<file path="src/rtl/pipeline_stage3.sv">
// Execute-side consumer of the stage-2 control word.
// Decodes the packed control fields into registered one-hot bus enables,
// index-register increment strobes and an address-source select, and owns
// the PC/RA flip flag, the bus-yield handshake and the break/halt state.
//
// Ports:
//   clk, reset        clock, asynchronous active-high reset
//   controls_in[15:0] [3:0] assert sel, [7:4] load sel, [9:8] inc sel,
//                     [12:10] addr sel, [13] bus req, [14] pcra flip, [15] break
//   instruction_in    instruction travelling with controls_in
//   bus_grant         level grant from the external bus master
//   resume            single-cycle pulse releasing HALT
//   assert_en/load_en one-hot main-bus enables
//   inc_sp/si/di      index-register increment strobes
//   addr_sel          address-source select
//   instruction_out   instruction aligned with the enables
//   pcra_flag         PC/RA swap state
//   bus_req           request to the external master
//   fetch_suppress    stalls stage-2 fetch
//   halted            high while halted
//   bus_timeout       sticky grant-timeout flag
module pipeline_stage3 #(
    parameter int unsigned BUS_TIMEOUT = 255
) (
    input  logic        clk,
    input  logic        reset,
    input  logic [15:0] controls_in,
    input  logic [7:0]  instruction_in,
    input  logic        bus_grant,
    input  logic        resume,
    output logic [15:0] assert_en,
    output logic [15:0] load_en,
    output logic        inc_sp,
    output logic        inc_si,
    output logic        inc_di,
    output logic [2:0]  addr_sel,
    output logic [7:0]  instruction_out,
    output logic        pcra_flag,
    output logic        bus_req,
    output logic        fetch_suppress,
    output logic        halted,
    output logic        bus_timeout
);

    localparam int unsigned CNT_W = 8;
    localparam int unsigned EN_W  = 16;

    typedef struct packed {
        logic       brk;
        logic       pcra;
        logic       bus;
        logic [2:0] addr;
        logic [1:0] inc;
        logic [3:0] ld;
        logic [3:0] as;
    } ctrl_t;

    typedef enum logic [1:0] {
        ST_RUN,
        ST_BUSREQ,
        ST_BUSHELD,
        ST_HALT
    } state_t;

    ctrl_t              ctrl;
    state_t             state, state_d;
    logic [CNT_W-1:0]   cnt, cnt_d;
    logic               pend, pend_d;
    logic               tmo_d, pcra_d;
    logic [EN_W-1:0]    assert_d, load_d;
    logic               inc_sp_d, inc_si_d, inc_di_d;
    logic [2:0]         addr_d;
    logic [7:0]         instr_d;

    assign ctrl = ctrl_t'(controls_in);

    // Select 0 means "nobody drives/loads", so it maps to an all-zero enable.
    function automatic logic [EN_W-1:0] onehot(input logic [3:0] sel);
        return (sel == 4'd0) ? '0 : (EN_W'(1) << sel);
    endfunction

    // Next-state and next-output logic.
    always_comb begin
        state_d  = state;
        cnt_d    = cnt;
        pend_d   = pend;
        tmo_d    = bus_timeout;
        pcra_d   = pcra_flag;
        assert_d = '0;
        load_d   = '0;
        inc_sp_d = 1'b0;
        inc_si_d = 1'b0;
        inc_di_d = 1'b0;
        addr_d   = addr_sel;
        instr_d  = instruction_out;

        unique case (state)
            ST_RUN: begin
                assert_d = onehot(ctrl.as);
                load_d   = onehot(ctrl.ld);
                inc_sp_d = (ctrl.inc == 2'd1);
                inc_si_d = (ctrl.inc == 2'd2);
                inc_di_d = (ctrl.inc == 2'd3);
                addr_d   = ctrl.addr;
                instr_d  = instruction_in;
                if (ctrl.pcra) begin
                    pcra_d = ~pcra_flag;
                end
                // Bus yield takes precedence; a simultaneous break is deferred.
                if (ctrl.bus) begin
                    state_d = ST_BUSREQ;
                    cnt_d   = '0;
                    pend_d  = ctrl.brk;
                end else if (ctrl.brk) begin
                    state_d = ST_HALT;
                end
            end
            ST_BUSREQ: begin
                if (bus_grant) begin
                    state_d = ST_BUSHELD;
                    cnt_d   = '0;
                end else if ((cnt + CNT_W'(1)) == CNT_W'(BUS_TIMEOUT)) begin
                    tmo_d   = 1'b1;
                    cnt_d   = '0;
                    state_d = pend ? ST_HALT : ST_RUN;
                    pend_d  = 1'b0;
                end else begin
                    cnt_d = cnt + CNT_W'(1);
                end
            end
            ST_BUSHELD: begin
                if (!bus_grant) begin
                    state_d = pend ? ST_HALT : ST_RUN;
                    pend_d  = 1'b0;
                end
            end
            ST_HALT: begin
                if (resume) begin
                    state_d = ST_RUN;
                end
            end
        endcase
    end

    // Sequencing state.
    always_ff @(posedge clk or posedge reset) begin
        if (reset) begin
            state <= ST_RUN;
            cnt   <= '0;
            pend  <= 1'b0;
        end else begin
            state <= state_d;
            cnt   <= cnt_d;
            pend  <= pend_d;
        end
    end

    // Registered outputs; status flags follow the next state so they align with it.
    always_ff @(posedge clk or posedge reset) begin
        if (reset) begin
            assert_en       <= '0;
            load_en         <= '0;
            inc_sp          <= 1'b0;
            inc_si          <= 1'b0;
            inc_di          <= 1'b0;
            addr_sel        <= '0;
            instruction_out <= '0;
            pcra_flag       <= 1'b0;
            bus_req         <= 1'b0;
            fetch_suppress  <= 1'b0;
            halted          <= 1'b0;
            bus_timeout     <= 1'b0;
        end else begin
            assert_en       <= assert_d;
            load_en         <= load_d;
            inc_sp          <= inc_sp_d;
            inc_si          <= inc_si_d;
            inc_di          <= inc_di_d;
            addr_sel        <= addr_d;
            instruction_out <= instr_d;
            pcra_flag       <= pcra_d;
            bus_req         <= (state_d == ST_BUSREQ) || (state_d == ST_BUSHELD);
            fetch_suppress  <= (state_d != ST_RUN);
            halted          <= (state_d == ST_HALT);
            bus_timeout     <= tmo_d;
        end
    end

endmodule

</file>
<file path="config.mk">
export PLATFORM = ihp-sg13g2
export DESIGN_NAME = pipeline_stage3
export DESIGN_NICKNAME = d
export VERILOG_FILES = /design/src/rtl/pipeline_stage3.sv
export SDC_FILE = /design/constraint.sdc
export NUM_CORES = 1
export LEC_CHECK = 0
export BUFFER_PORTS_ARGS = -buffer_cell sg13g2_buf_2
export CAP_MARGIN = 30
export CORE_MARGIN = 35
export CORE_UTILIZATION = 51
export DETAILED_ROUTE_END_ITERATION = 12
export PLACE_DENSITY = 0.81
export SYNTH_ARGS = -nofsm -noshare
export SYNTH_HDL_FRONTEND = slang
export SYNTH_SLANG_ARGS = --single-unit
</file>
<file path="constraint.sdc">
create_clock -name clk -period 2.1 [get_ports clk]
set_clock_uncertainty 0.05 [all_clocks]
set_input_delay 0.42 -clock clk [delete_from_list [all_inputs] [get_ports clk]]
set_output_delay 0.42 -clock clk [all_outputs]
set_load 0.05 [all_outputs]
</file>
### Yosys cells after proc, flatten, opt, wreduce, memory -nomap -nowiden

Index checks and enable logic that the tools add are counted.

* equal/unequal tests: 14
* $add $sub $neg: 1
* bitwise gates (word level): 2
* reduce and logical (&&, ||, !) cells: 11
* shift-type cells: 2
* multiplexer cells: 24

Operators with widths (count)
* $mux W16: 4
* $shl A1 B4 Y16 const A: 2
* $mux W8: 3
* $pmux W8 S2: 1
* $mux W2: 7
* $eq A2 B2 Y1 const B: 6
* $add A8 B1 Y8 const B: 1
* $eq A8 B8 Y1 const B: 1
* $logic_not A4 Y1: 2
* $ne A2 B2 Y1 const B: 4
* $pmux W2 S4: 1
* $mux W1: 7
* $eq A2 B1 Y1 const B: 3
* $reduce_and A5 Y1: 1
* $reduce_and A2 Y1: 2
* $reduce_bool A2 Y1: 2
* $pmux W1 S3: 1
* $reduce_and A3 Y1: 1
* $reduce_bool A3 Y1: 1
* $logic_not A2 Y1: 1
* $not A1 Y1: 2
* $logic_or A1 B1 Y1: 1

* word-level logic and storage cells: 69
* bits in registers: 62

### Depth between registers and ports, before layout

Gate-level depths: netlist of run 1.

* depth after elaboration: 7
* mapped depth: 7

### Worst setup path before layout of run 1

OpenSTA, ideal clock, no wires.

* path type: flip-flop to flip-flop
* start: register cnt[1]
* end: register pend
* clock period less this slack: 1.141 ns
* cell stages (with the launch flop): 6
* path buffers: 0
* setup time: 0.130 ns
* setup slack: 0.959 ns
* arrival time: 0.962 ns
* cells stage by stage: dfrbpq_1 and4_1 nand3_1 a221oi_1 nand2_1 o21ai_1

* longest elaborated chain between the ends: 4

Ends and longest elaborated chain
* from (decl): line 67 `logic [CNT_W-1:0] cnt, cnt_d;`
* from (signal assigned): line 153 `cnt <= cnt_d;`
* $add A8 B1 Y8: line 122 `end else if ((cnt + CNT_W'(1)) == CNT_W'(BUS_TIMEOUT)) begin`
* $eq A8 B8 Y1: line 122
* $ne A2 B2 Y1 (no source line)
* $reduce_and A5 Y1 (no source line)
* to (signal assigned): line 154 `pend <= pend_d;`
* to (decl): line 68 `logic pend, pend_d;`

No other way between the ends.
A chain may end at the register's enable or synchronous reset.

### Worst setup path after layout of run 1

* start: register state[0]
* end: register addr_sel[0]

* longest elaborated chain between the ends: 1

Ends and longest elaborated chain
* from (decl): line 66 `state_t state, state_d;`
* from (signal assigned): line 152 `state <= state_d;`
* $logic_not A2 Y1: line 97 `unique case (state)`
* to (signal assigned): line 179 `addr_sel <= addr_d;`
* to (decl): line 36 `output logic [2:0] addr_sel,`

No other way between the ends.

==> summary.txt, run 1 <==
Fill cells - 368
vias - 1676
Syn Area/Cell - 22.2 sq um
Critical Path AT - 1.58 ns
area leader, netlist - dfrbpq_1
Fmax - 704 MHz
Initial DRC Count - 91
endpoint class of the critical path - register
failing checks - fanout limit
peak supply drop - 4.90 mV
setup violators final - 0
Ports - 79
max-fanout violation count - 1
Post-CTS Setup Inserts - 0
first-pass GRT wire length - 12.8 mm
# resized after CTS - 0
clock root buffer master - buf_4
period utilization - 67.7%
Ys Warns - 1
Hold Crit Depth - 2
Die Ht - 162 um
fin cells - 296
status - finished, violations left
fin crit period - 1.42 ns
diode count - 0
cell area after synthesis - 4280 sq um
#FFs+latches synth - 60
core area - 7930 sq um
Hold/Removal Path Class - input port to register
TritonRoute pass-1 iters - 4
R2R cell count - 4
RSZ-0062 raised after global routing - no
Max-slew headroom - 85.3%
Row Count - 23
DRT antenna net count - 0
initial core utilization - 54.0%
largest cells by area after synthesis - dfrbpq_1, nor2_1, mux2_1, xor2_1, nand3_1
CTS tree - built
vias per cell - 5.66
gr usage total - 4.73%
share of post-route cells with drive strength above 1 - 32.8%
number of buffers added on ports - 76
Inst Count DP - 275
sequential area share after synthesis - 68.6%
Worst Setup SP - state[0]
power per cell area - 690 nW/um^2
tap cells - 0
CTS Buf Count - 17
critical setup path kind - register to register
Final HPWL DP - 7.26 mm
nets - 322
Netlist cell types - 29
area of the multi-input gates - 1240 sq um
Required @ worst endpoint - 2.26 ns
DRC - 0
final max-slew violation count - 0
pin count of the biggest net entering global routing - 17
Final Wtd Congestion - 0.517
Seq. cell area - 2940 sq um
CTS Hold Bufs - 0
Fin. Hold Viols - 0
Reg-to-Reg Start - state[0]
largest buffer count on any clock path - 2
LEAKAGE - 194 nW
Hold Slack - 0.173 ns
Area Growth Syn to Fin - 26.7%
reg2reg setup slack - 0.68 ns
total congestion overflow - 0
worst-margin pin slew - 0.368 ns
Sink Count - 60
Reg clk slew, reported paths - 0.03 ns
CP Max Fanout - 8
Hold Path Origin - controls_in[9]
Die X - 162 um
drt wl/cell - 30.4 um
Yosys top cell area share - 68.6%
crit start category - register
worst skew pair latency - 0.33 ns
Syn Inst Count - 193
antenna violations before repair - 0
max-cap violations - 0
die area - 26100 sq um
H-tree levels - 4
Final TNS setup - 0 ns
WL final - 9.01 mm
vias in the first global route - 1713
==> routing by layer <==
metal | up-vias | global-route usage, % | wire (um)
Metal3 | 8 | 7.30 | 3860
Metal5 | - | 0 | 0
Metal4 | 0 | 0 | 27
Metal1 | 905 | - | -
Metal2 | 763 | 12.1 | 5120
==> cell families after synthesis <==
family,after synthesis,share of synthesized area (%)
compound gates,12,3.05
xor+xnor,9,3.05
buf+inv,14,2.25
flops,60,68.6
mux,11,4.66
other cells,1,0.169
simple gates,86,18.2
==> power by group <==
group          internal, mW  switching (mW)
Sequential             1.87          0.0898
Clock                 0.578           0.313
Combinational         0.310           0.587
Total                  2.75           0.990
==> synth_stat cells <==
| master | n |
|---|---|
| dfrbpq_1 | 60 |
| nor2_1 | 28 |
| mux2_1 | 11 |
| nand2_1 | 9 |
| nand3_1 | 8 |
| nor3_1 | 8 |
| inv_1 | 7 |
| buf_1 | 6 |
| nor4_1 | 6 |
| xor2_1 | 6 |
| nand3b_1 | 5 |
| nand2b_1 | 4 |
| nor2b_1 | 4 |
| o21ai_1 | 4 |
| and2_1 | 3 |
| and3_1 | 3 |
| xnor2_1 | 3 |
| a21o_1 | 2 |
| a21oi_1 | 2 |
| a221oi_1 | 2 |
| a22oi_1 | 2 |
| and4_1 | 2 |
| or2_1 | 2 |
| and2_2 | 1 |
| buf_4 | 1 |
| nand4_1 | 1 |
| nor2b_2 | 1 |
| nor3_2 | 1 |
| tielo | 1 |
==> sequential cells by signal, indices dropped and copies added (netlist names), 2 cells and up <==
| signal | cells |
|---|---|
| assert_en | 15 |
| load_en | 15 |
| cnt | 8 |
| state | 2 |
| addr_sel | 3 |
| instruction_out | 8 |
==> cell type report <==
class                           instances  area share [%]
Timing Repair Buffer                   88            14.4
Sequential cell                        60            54.2
Clock inverter                          4           0.401
Inverter                                7           0.703
Clock buffer                           17            7.23
Tie cell                                2           0.268
Multi-Input combinational cell        118            22.9
==> placed cells by master, fill, tap and decap left out, drive strengths merged, types with 4 or more instances in the layout <==
master  instances
buf           105
dfrbpq         60
nor2           28
mux2           11
inv            11
nand2           9
nor3            9
nand3           8
xor2            6
nor4            6
nand3b          5
nor2b           5
o21ai           4
nand2b          4
and2            4
==> critical path, cell delays in order, from the launching register on <==
cell and delay [ns]:
dfrbpq_1 0.24, nor2_1 0.33, buf_1 0.25, buf_1 0.22
mux2_1 0.21
==> metrics by stage <==
stage	worst slack (ns)	utilization, %	instance area [sq um]	total power [mW]
detailed placement	0.670	63.2	5010	2.88
global route	0.563	68.4	5420	3.89
global placement	0.768	63.2	5010	2.86
CTS	0.660	68.4	5420	3.77
floorplan	0.370	-	4290	2.61
finish	0.679	68.4	5420	3.74
==> final timing paths <==
kind                                to
setup / recovery           addr_sel[0]
hold / removal                  inc_sp
setup reg to reg           addr_sel[0]
hold reg to reg            bus_timeout
max in group asynchronous       halted
min in group asynchronous  addr_sel[1]
No activity file was read; power rests on OpenSTA's default activity.
==> run 2, diff against run 1 <==
==> constraint.sdc (replaced) <==
create_clock -name clk -period 1.4 [get_ports clk]
set_clock_uncertainty 0.05 [all_clocks]
set_input_delay 0.28 -clock clk [delete_from_list [all_inputs] [get_ports clk]]
set_output_delay 0.28 -clock clk [all_outputs]
set_load 0.05 [all_outputs]
==> run 2 against run 1 <==
  * Combinational power up 54%
  * Critical path type unchanged
  * The run still ends with fanout limit unresolved
  * Critical endpoint is now pend
  * Highest routed layer unchanged
  * Sequential cell count unchanged
  * Die area unchanged
==> summary.txt, run 2 (synthesis gave the netlist of run 1 again) <==
delay-heaviest family, CP - simple AND/OR/NAND/NOR gates
total congestion overflow - 0 (unchanged)
DP Worst Slack - 0.135 ns (-0.535 ns)
Psw - 1.48 mW (+50%)
pin count of the biggest net entering global routing - 17 (unchanged)
Required @ worst endpoint - 1.54 ns (-0.72 ns)
Fill cells - 363 (-1.4%)
# resized after CTS - 0 (unchanged)
Worst path slowest cell - a221oi_1
gr usage total - 4.76% (+0.030 points)
tap cells - 0 (unchanged)
antenna violations before repair - 0 (unchanged)
Area Growth Syn to Fin - 28.1%
most common cell after layout, fill and taps aside - buf_2
commonest non-fill, non-tap cells in the layout - buf_2, dfrbpq_1, nor2_1
fin crit period - 1.26 ns (-0.166 ns)
CP peak stage delay - 0.33 ns (about the same)
failing checks - fanout limit
Comb power frac - 24.6% (+0.6 points)
core area - 7930 sq um (unchanged)
Critical Path AT - 1.40 ns (-0.18 ns)
max-fanout violation count - 1 (unchanged)
power per cell area - 1030 nW/um^2 (+49%)
worst skew pair latency - 0.32 ns (about the same)
endpoint class of the critical path - register
Die X - 162 um (unchanged)
first-pass GRT wire length - 13.0 mm (+1.5%)
DRC - 0 (unchanged)
number of buffers added on ports - 76 (unchanged)
H-tree levels - 4 (unchanged)
final max-slew violation count - 0 (unchanged)
CP Max Fanout - 5 (-3)
vias - 1720 (+2.6%)
slack of the critical path - 0.145 ns (-0.534 ns)
nets - 328 (+1.9%)
TritonRoute pass-1 iters - 4 (unchanged)
CTS Buf Count - 17 (unchanged)
CTS tree - built
finished layout cell area - 5490 sq um (+1.2%)
share of post-route cells with drive strength above 1 - 33.1% (+0.34 points)
Ports - 79 (unchanged)
Clock Power Share - 23.5% (-0.3 points)
RSZ-0062 raised after global routing - no
worst-margin pin slew - 0.341 ns (-0.0268 ns)
Sink Count - 60 (unchanged)
Max-slew headroom - 86.4% (+1.1 points)
Sw Ratio - 26.3% (-0.092 points)
critical setup path kind - register to register
diode count - 0 (unchanged)
status - finished, violations left
Inst Count DP - 281 (+2.2%)
Row Count - 23 (unchanged)
CP cell instances - and4_1 -> nand3_1 -> a221oi_1 -> nand2_1 -> o21ai_1
vias per cell - 5.70 (+0.59%)
fin cells - 302 (+2.0%)
vias in the first global route - 1789 (+4.4%)
Post-CTS Setup Inserts - 0 (unchanged)
CTS Hold Bufs - 0 (unchanged)
worst path bufs/invs - 0 (-2)
die area - 26100 sq um (unchanged)
period utilization - 89.7% (+22 points)
total power - 5.63 mW (+51%)
Reg clk slew, reported paths - 0.03 ns (about the same)
Largest regs - assert_en (15), load_en (15)
Hold Slack - 0.0410 ns (-0.132 ns)
clock root buffer master - buf_4
LEAKAGE - 191 nW (-1.5%)
Initial DRC Count - 109 (+20%)
Hold/Removal Path Class - input port to register
Fin. Hold Viols - 0 (unchanged)
max-cap violations - 0 (unchanged)
DP Area - 5070 sq um (+1.3%)
drt wl/cell - 29.8 um (-2.1%)
DRT antenna net count - 0 (unchanged)
Die Ht - 162 um (unchanged)
Fmax - 797 MHz (+13%)
peak supply drop - 9.29 mV (+90%)
largest buffer count on any clock path - 2 (unchanged)
setup violators final - 0 (unchanged)
crit start category - register
initial core utilization - 54.0% (unchanged)
sequential power share - 51.9% (-0.3 points)
Internal - 4.15 mW (+51%)
Final Wtd Congestion - 0.511 (-1.3%)
Final HPWL DP - 7.24 mm (-0.21%)
WL final - 8.99 mm (-0.17%)
Final TNS setup - 0 ns (unchanged)
Finished Core Util - 69.2% (+0.80 points)
==> run 2: changes by cell type in the layout (fill, tap and decap cells not counted) <==
cell / delta
buf_1: +4
buf_2: +1
buf_8: +1
inv_1: -1
inv_2: +1
==> run 2: per-layer routing <==
layer   track usage, %  share of wire (%)  vias up  routed length, um
Metal3            7.46                 42       23               3810
Metal4               0               0.83        0                 75
Metal1               -                  -      919                  -
Metal2            12.1                 57      778               5110
Metal5               0                  0        -                  0
==> run 2: final cells by class <==
cell class	count	area (sq um)	share of cell area [%]
tie	2	14.5	0.265
multi-input combinational	118	1240	22.6
timing repair buffer	94	840	15.3
clock buffer	17	392	7.14
inverter	7	39.9	0.728
sequential	60	2940	53.6
clock inverter	4	21.8	0.397
==> run 2: worst paths after layout <==
path	from	end	cells after the start	slack [ns]
worst max-delay path	cnt[4]	pend	5	0.14
worst min-delay path	controls_in[9]	inc_sp	2	0.04
worst max register to register	cnt[4]	pend	5	0.14
worst min register to register	pcra_flag	pcra_flag	1	0.23
max in group asynchronous	reset	inc_sp	3	0.82
min in group asynchronous	reset	instruction_out[6]	2	0.19
==> run 2: power by group through the flow <==
stage / clock network, mW / logic (mW) / registers, mW
floorplan: 0 / 0.569 / 3.34
global placement: 0 / 1.37 / 2.94
detailed placement: 0 / 1.40 / 2.95
CTS: 1.35 / 1.40 / 2.93
global route: 1.43 / 1.48 / 2.95
finish: 1.32 / 1.38 / 2.93
==> run 3, diff against run 2 <==
--- a/config.mk
+++ b/config.mk
@@ -8,9 +8,9 @@
 export BUFFER_PORTS_ARGS = -buffer_cell sg13g2_buf_2
 export CAP_MARGIN = 30
 export CORE_MARGIN = 35
-export CORE_UTILIZATION = 51
+export CORE_UTILIZATION = 35
+export CTS_BUF_LIST = sg13g2_buf_2 sg13g2_buf_4 sg13g2_buf_8
 export DETAILED_ROUTE_END_ITERATION = 12
-export PLACE_DENSITY = 0.81
 export SYNTH_ARGS = -nofsm -noshare
 export SYNTH_HDL_FRONTEND = slang
 export SYNTH_SLANG_ARGS = --single-unit
==> run 3 against run 2 <==
  * The flow still finishes with violations (fanout limit)
  * Die area rose by 25%
  * Final cell count did not move
  * Design area hardly changed
  * Worst hold slack lost 0.0024 ns
  * Routed wire length is 2.9% higher
  * Clock power about the same
  * Largest cell class unchanged
  * Sequential share of layout area about the same
  * Via count shrank 2.6%
  * First-iteration DRC count shrank 65%
  * Critical endpoint is now bus_req
  * Maximum frequency rose by 0.67%
  * Sequential power hardly changed
==> summary.txt, run 3 (synthesis gave the netlist of run 1 again) <==
vias - 1675 (-2.6%)
TritonRoute pass-1 iters - 4 (unchanged)
clock root buffer master - buf_4
worst skew pair latency - 0.33 ns (about the same)
Sink Count - 60 (unchanged)
Final HPWL DP - 7.45 mm (+2.9%)
LEAKAGE - 417 nW (+120%)
Final Wtd Congestion - 0.525 (+2.8%)
antenna violations before repair - 0 (unchanged)
vias in the first global route - 1806 (+0.95%)
fin crit period - 1.25 ns (-0.00841 ns)
R2R cell count - 6 (+1)
max-fanout violation count - 1 (unchanged)
nets - 328 (unchanged)
Row Count - 28 (+22%)
initial core utilization - 36.6% (-17 points)
max-cap violations - 0 (unchanged)
Critical Path AT - 1.39 ns (about the same)
Fill cells - 692 (+91%)
CTS Hold Bufs - 0 (unchanged)
largest buffer count on any clock path - 2 (unchanged)
total congestion overflow - 0 (unchanged)
GRT Metal2 Usage - 9.66% (-2.4 points)
endpoint class of the critical path - register
reg2reg setup slack - 0.15 ns (about the same)
CP Max Fanout - 7 (+2)
Largest regs - assert_en (15), load_en (15)
Hold/Removal Path Class - input port to register
area of the multi-input gates - 1240 sq um (unchanged)
period utilization - 89.1% (-0.60 points)
Fin. Hold Viols - 0 (unchanged)
tap cells - 0 (unchanged)
Required @ worst endpoint - 1.55 ns (about the same)
Reg clk slew, reported paths - 0.03 ns (about the same)
vias per cell - 5.55 (-2.6%)
Hold Slack - 0.0387 ns (-0.00235 ns)
power per cell area - 1030 nW/um^2 (+0.34%)
DRC - 0 (unchanged)
Ports - 79 (unchanged)
Critical Path Sink - bus_req
H-tree levels - 4 (unchanged)
Metal4 routed WL - 72 um (-4.0%)
status - finished, violations left
CTS Buf Count - 17 (unchanged)
Die Ht - 181 um (+12%)
r2r endpoint - bus_req
Fmax - 802 MHz (+0.67%)
Max-slew headroom - 86.8% (+0.39 points)
failing checks - fanout limit
Worst Setup SP - state[1]
diode count - 0 (unchanged)
grt Metal4 use - 0% (unchanged)
worst-margin pin slew - 0.331 ns (-0.00977 ns)
critical setup path kind - register to register
Area Growth Syn to Fin - 28.1% (about the same)
core area - 11700 sq um (+47%)
DP Area - 5070 sq um (about the same)
setup violators final - 0 (unchanged)
CTS tree - built
pin count of the biggest net entering global routing - 17 (unchanged)
Metal2 WL - 5.06 mm (-0.90%)
Initial DRC Count - 38 (-65%)
Final TNS setup - 0 ns (unchanged)
Hold Path Origin - controls_in[9]
crit start category - register
gr usage total - 3.88% (-0.87 points)
Reg-to-Reg Start - state[1]
drt wl/cell - 30.6 um (+2.9%)
peak supply drop - 8.59 mV (-7.5%)
commonest non-fill, non-tap cells in the layout - buf_2, dfrbpq_1, nor2_1
Metal3 GRT Util - 6.22% (-1.2 points)
final max-slew violation count - 0 (unchanged)
DRT antenna net count - 0 (unchanged)
first-pass GRT wire length - 13.4 mm (+3.4%)
number of buffers added on ports - 76 (unchanged)
# resized after CTS - 0 (unchanged)
Seq. cell area - 2940 sq um (unchanged)
share of post-route cells with drive strength above 1 - 32.8% (-0.33 points)
gr busiest metal - Metal2
DR WL Metal3 - 4.12 mm (+8.2%)
Post-CTS Setup Inserts - 0 (unchanged)
die area - 32600 sq um (+25%)
Finished Core Util - 46.9% (-22 points)
finished layout cell area - 5480 sq um (about the same)
most common cell after layout, fill and taps aside - buf_2
RSZ-0062 raised after global routing - no
WL final - 9.26 mm (+2.9%)
Die X - 181 um (+12%)
run 3: changes by cell type in the layout (fill, tap and decap cells not counted):
cell	previous run	this run
buf_2	78	77
buf_1	15	16
run 3: through the flow:
step	power (mW)	cells	setup slack, ns
floorplan	3.91	194	0.259
global placement	4.34	281	0.229
detailed placement	4.36	281	0.163
CTS	5.72	302	0.150
global route	5.89	302	0.0819
finish	5.65	302	0.153
run 3: critical path, cell delays in order (launching register included):
cell and delay [ns]:
dfrbpq_1 0.26, buf_1 0.16, nand3_1 0.13, o21ai_1 0.07, a21oi_1 0.05, a221oi_1 0.23, xor2_1 0.17
run 3: worst min path at each step:
stage | to | slack (ns) | cells after the start
final | inc_sp | 0.04 | 2
after global routing | inc_sp | 0.02 | 2
after CTS | inc_sp | 0.02 | 2
after detailed placement | pcra_flag | 0.23 | 1
after global placement | pcra_flag | 0.22 | 1
after floorplan | pend | 0.25 | 2
run 3: layer usage:
metal / vias to the layer above / part of all wire [%]
Metal1: 916 / -
Metal2: 745 / 55
Metal3: 14 / 45
Metal4: 0 / 0.78
Metal5: - / 0
run 3: where the power goes:
group          total, mW  switching (mW)  internal (mW)
clock network       1.35           0.478          0.867
registers           2.93           0.127           2.80
logic               1.38           0.890          0.490
total               5.65            1.50           4.16
run 3: area by class of cell:
cell class	count	area share, %
tie	2	0.265
timing repair buffer	94	15.3
sequential	60	53.6
clock inverter	4	0.397
inverter	7	0.728
multi-input combinational	118	22.6
clock buffer	17	7.15
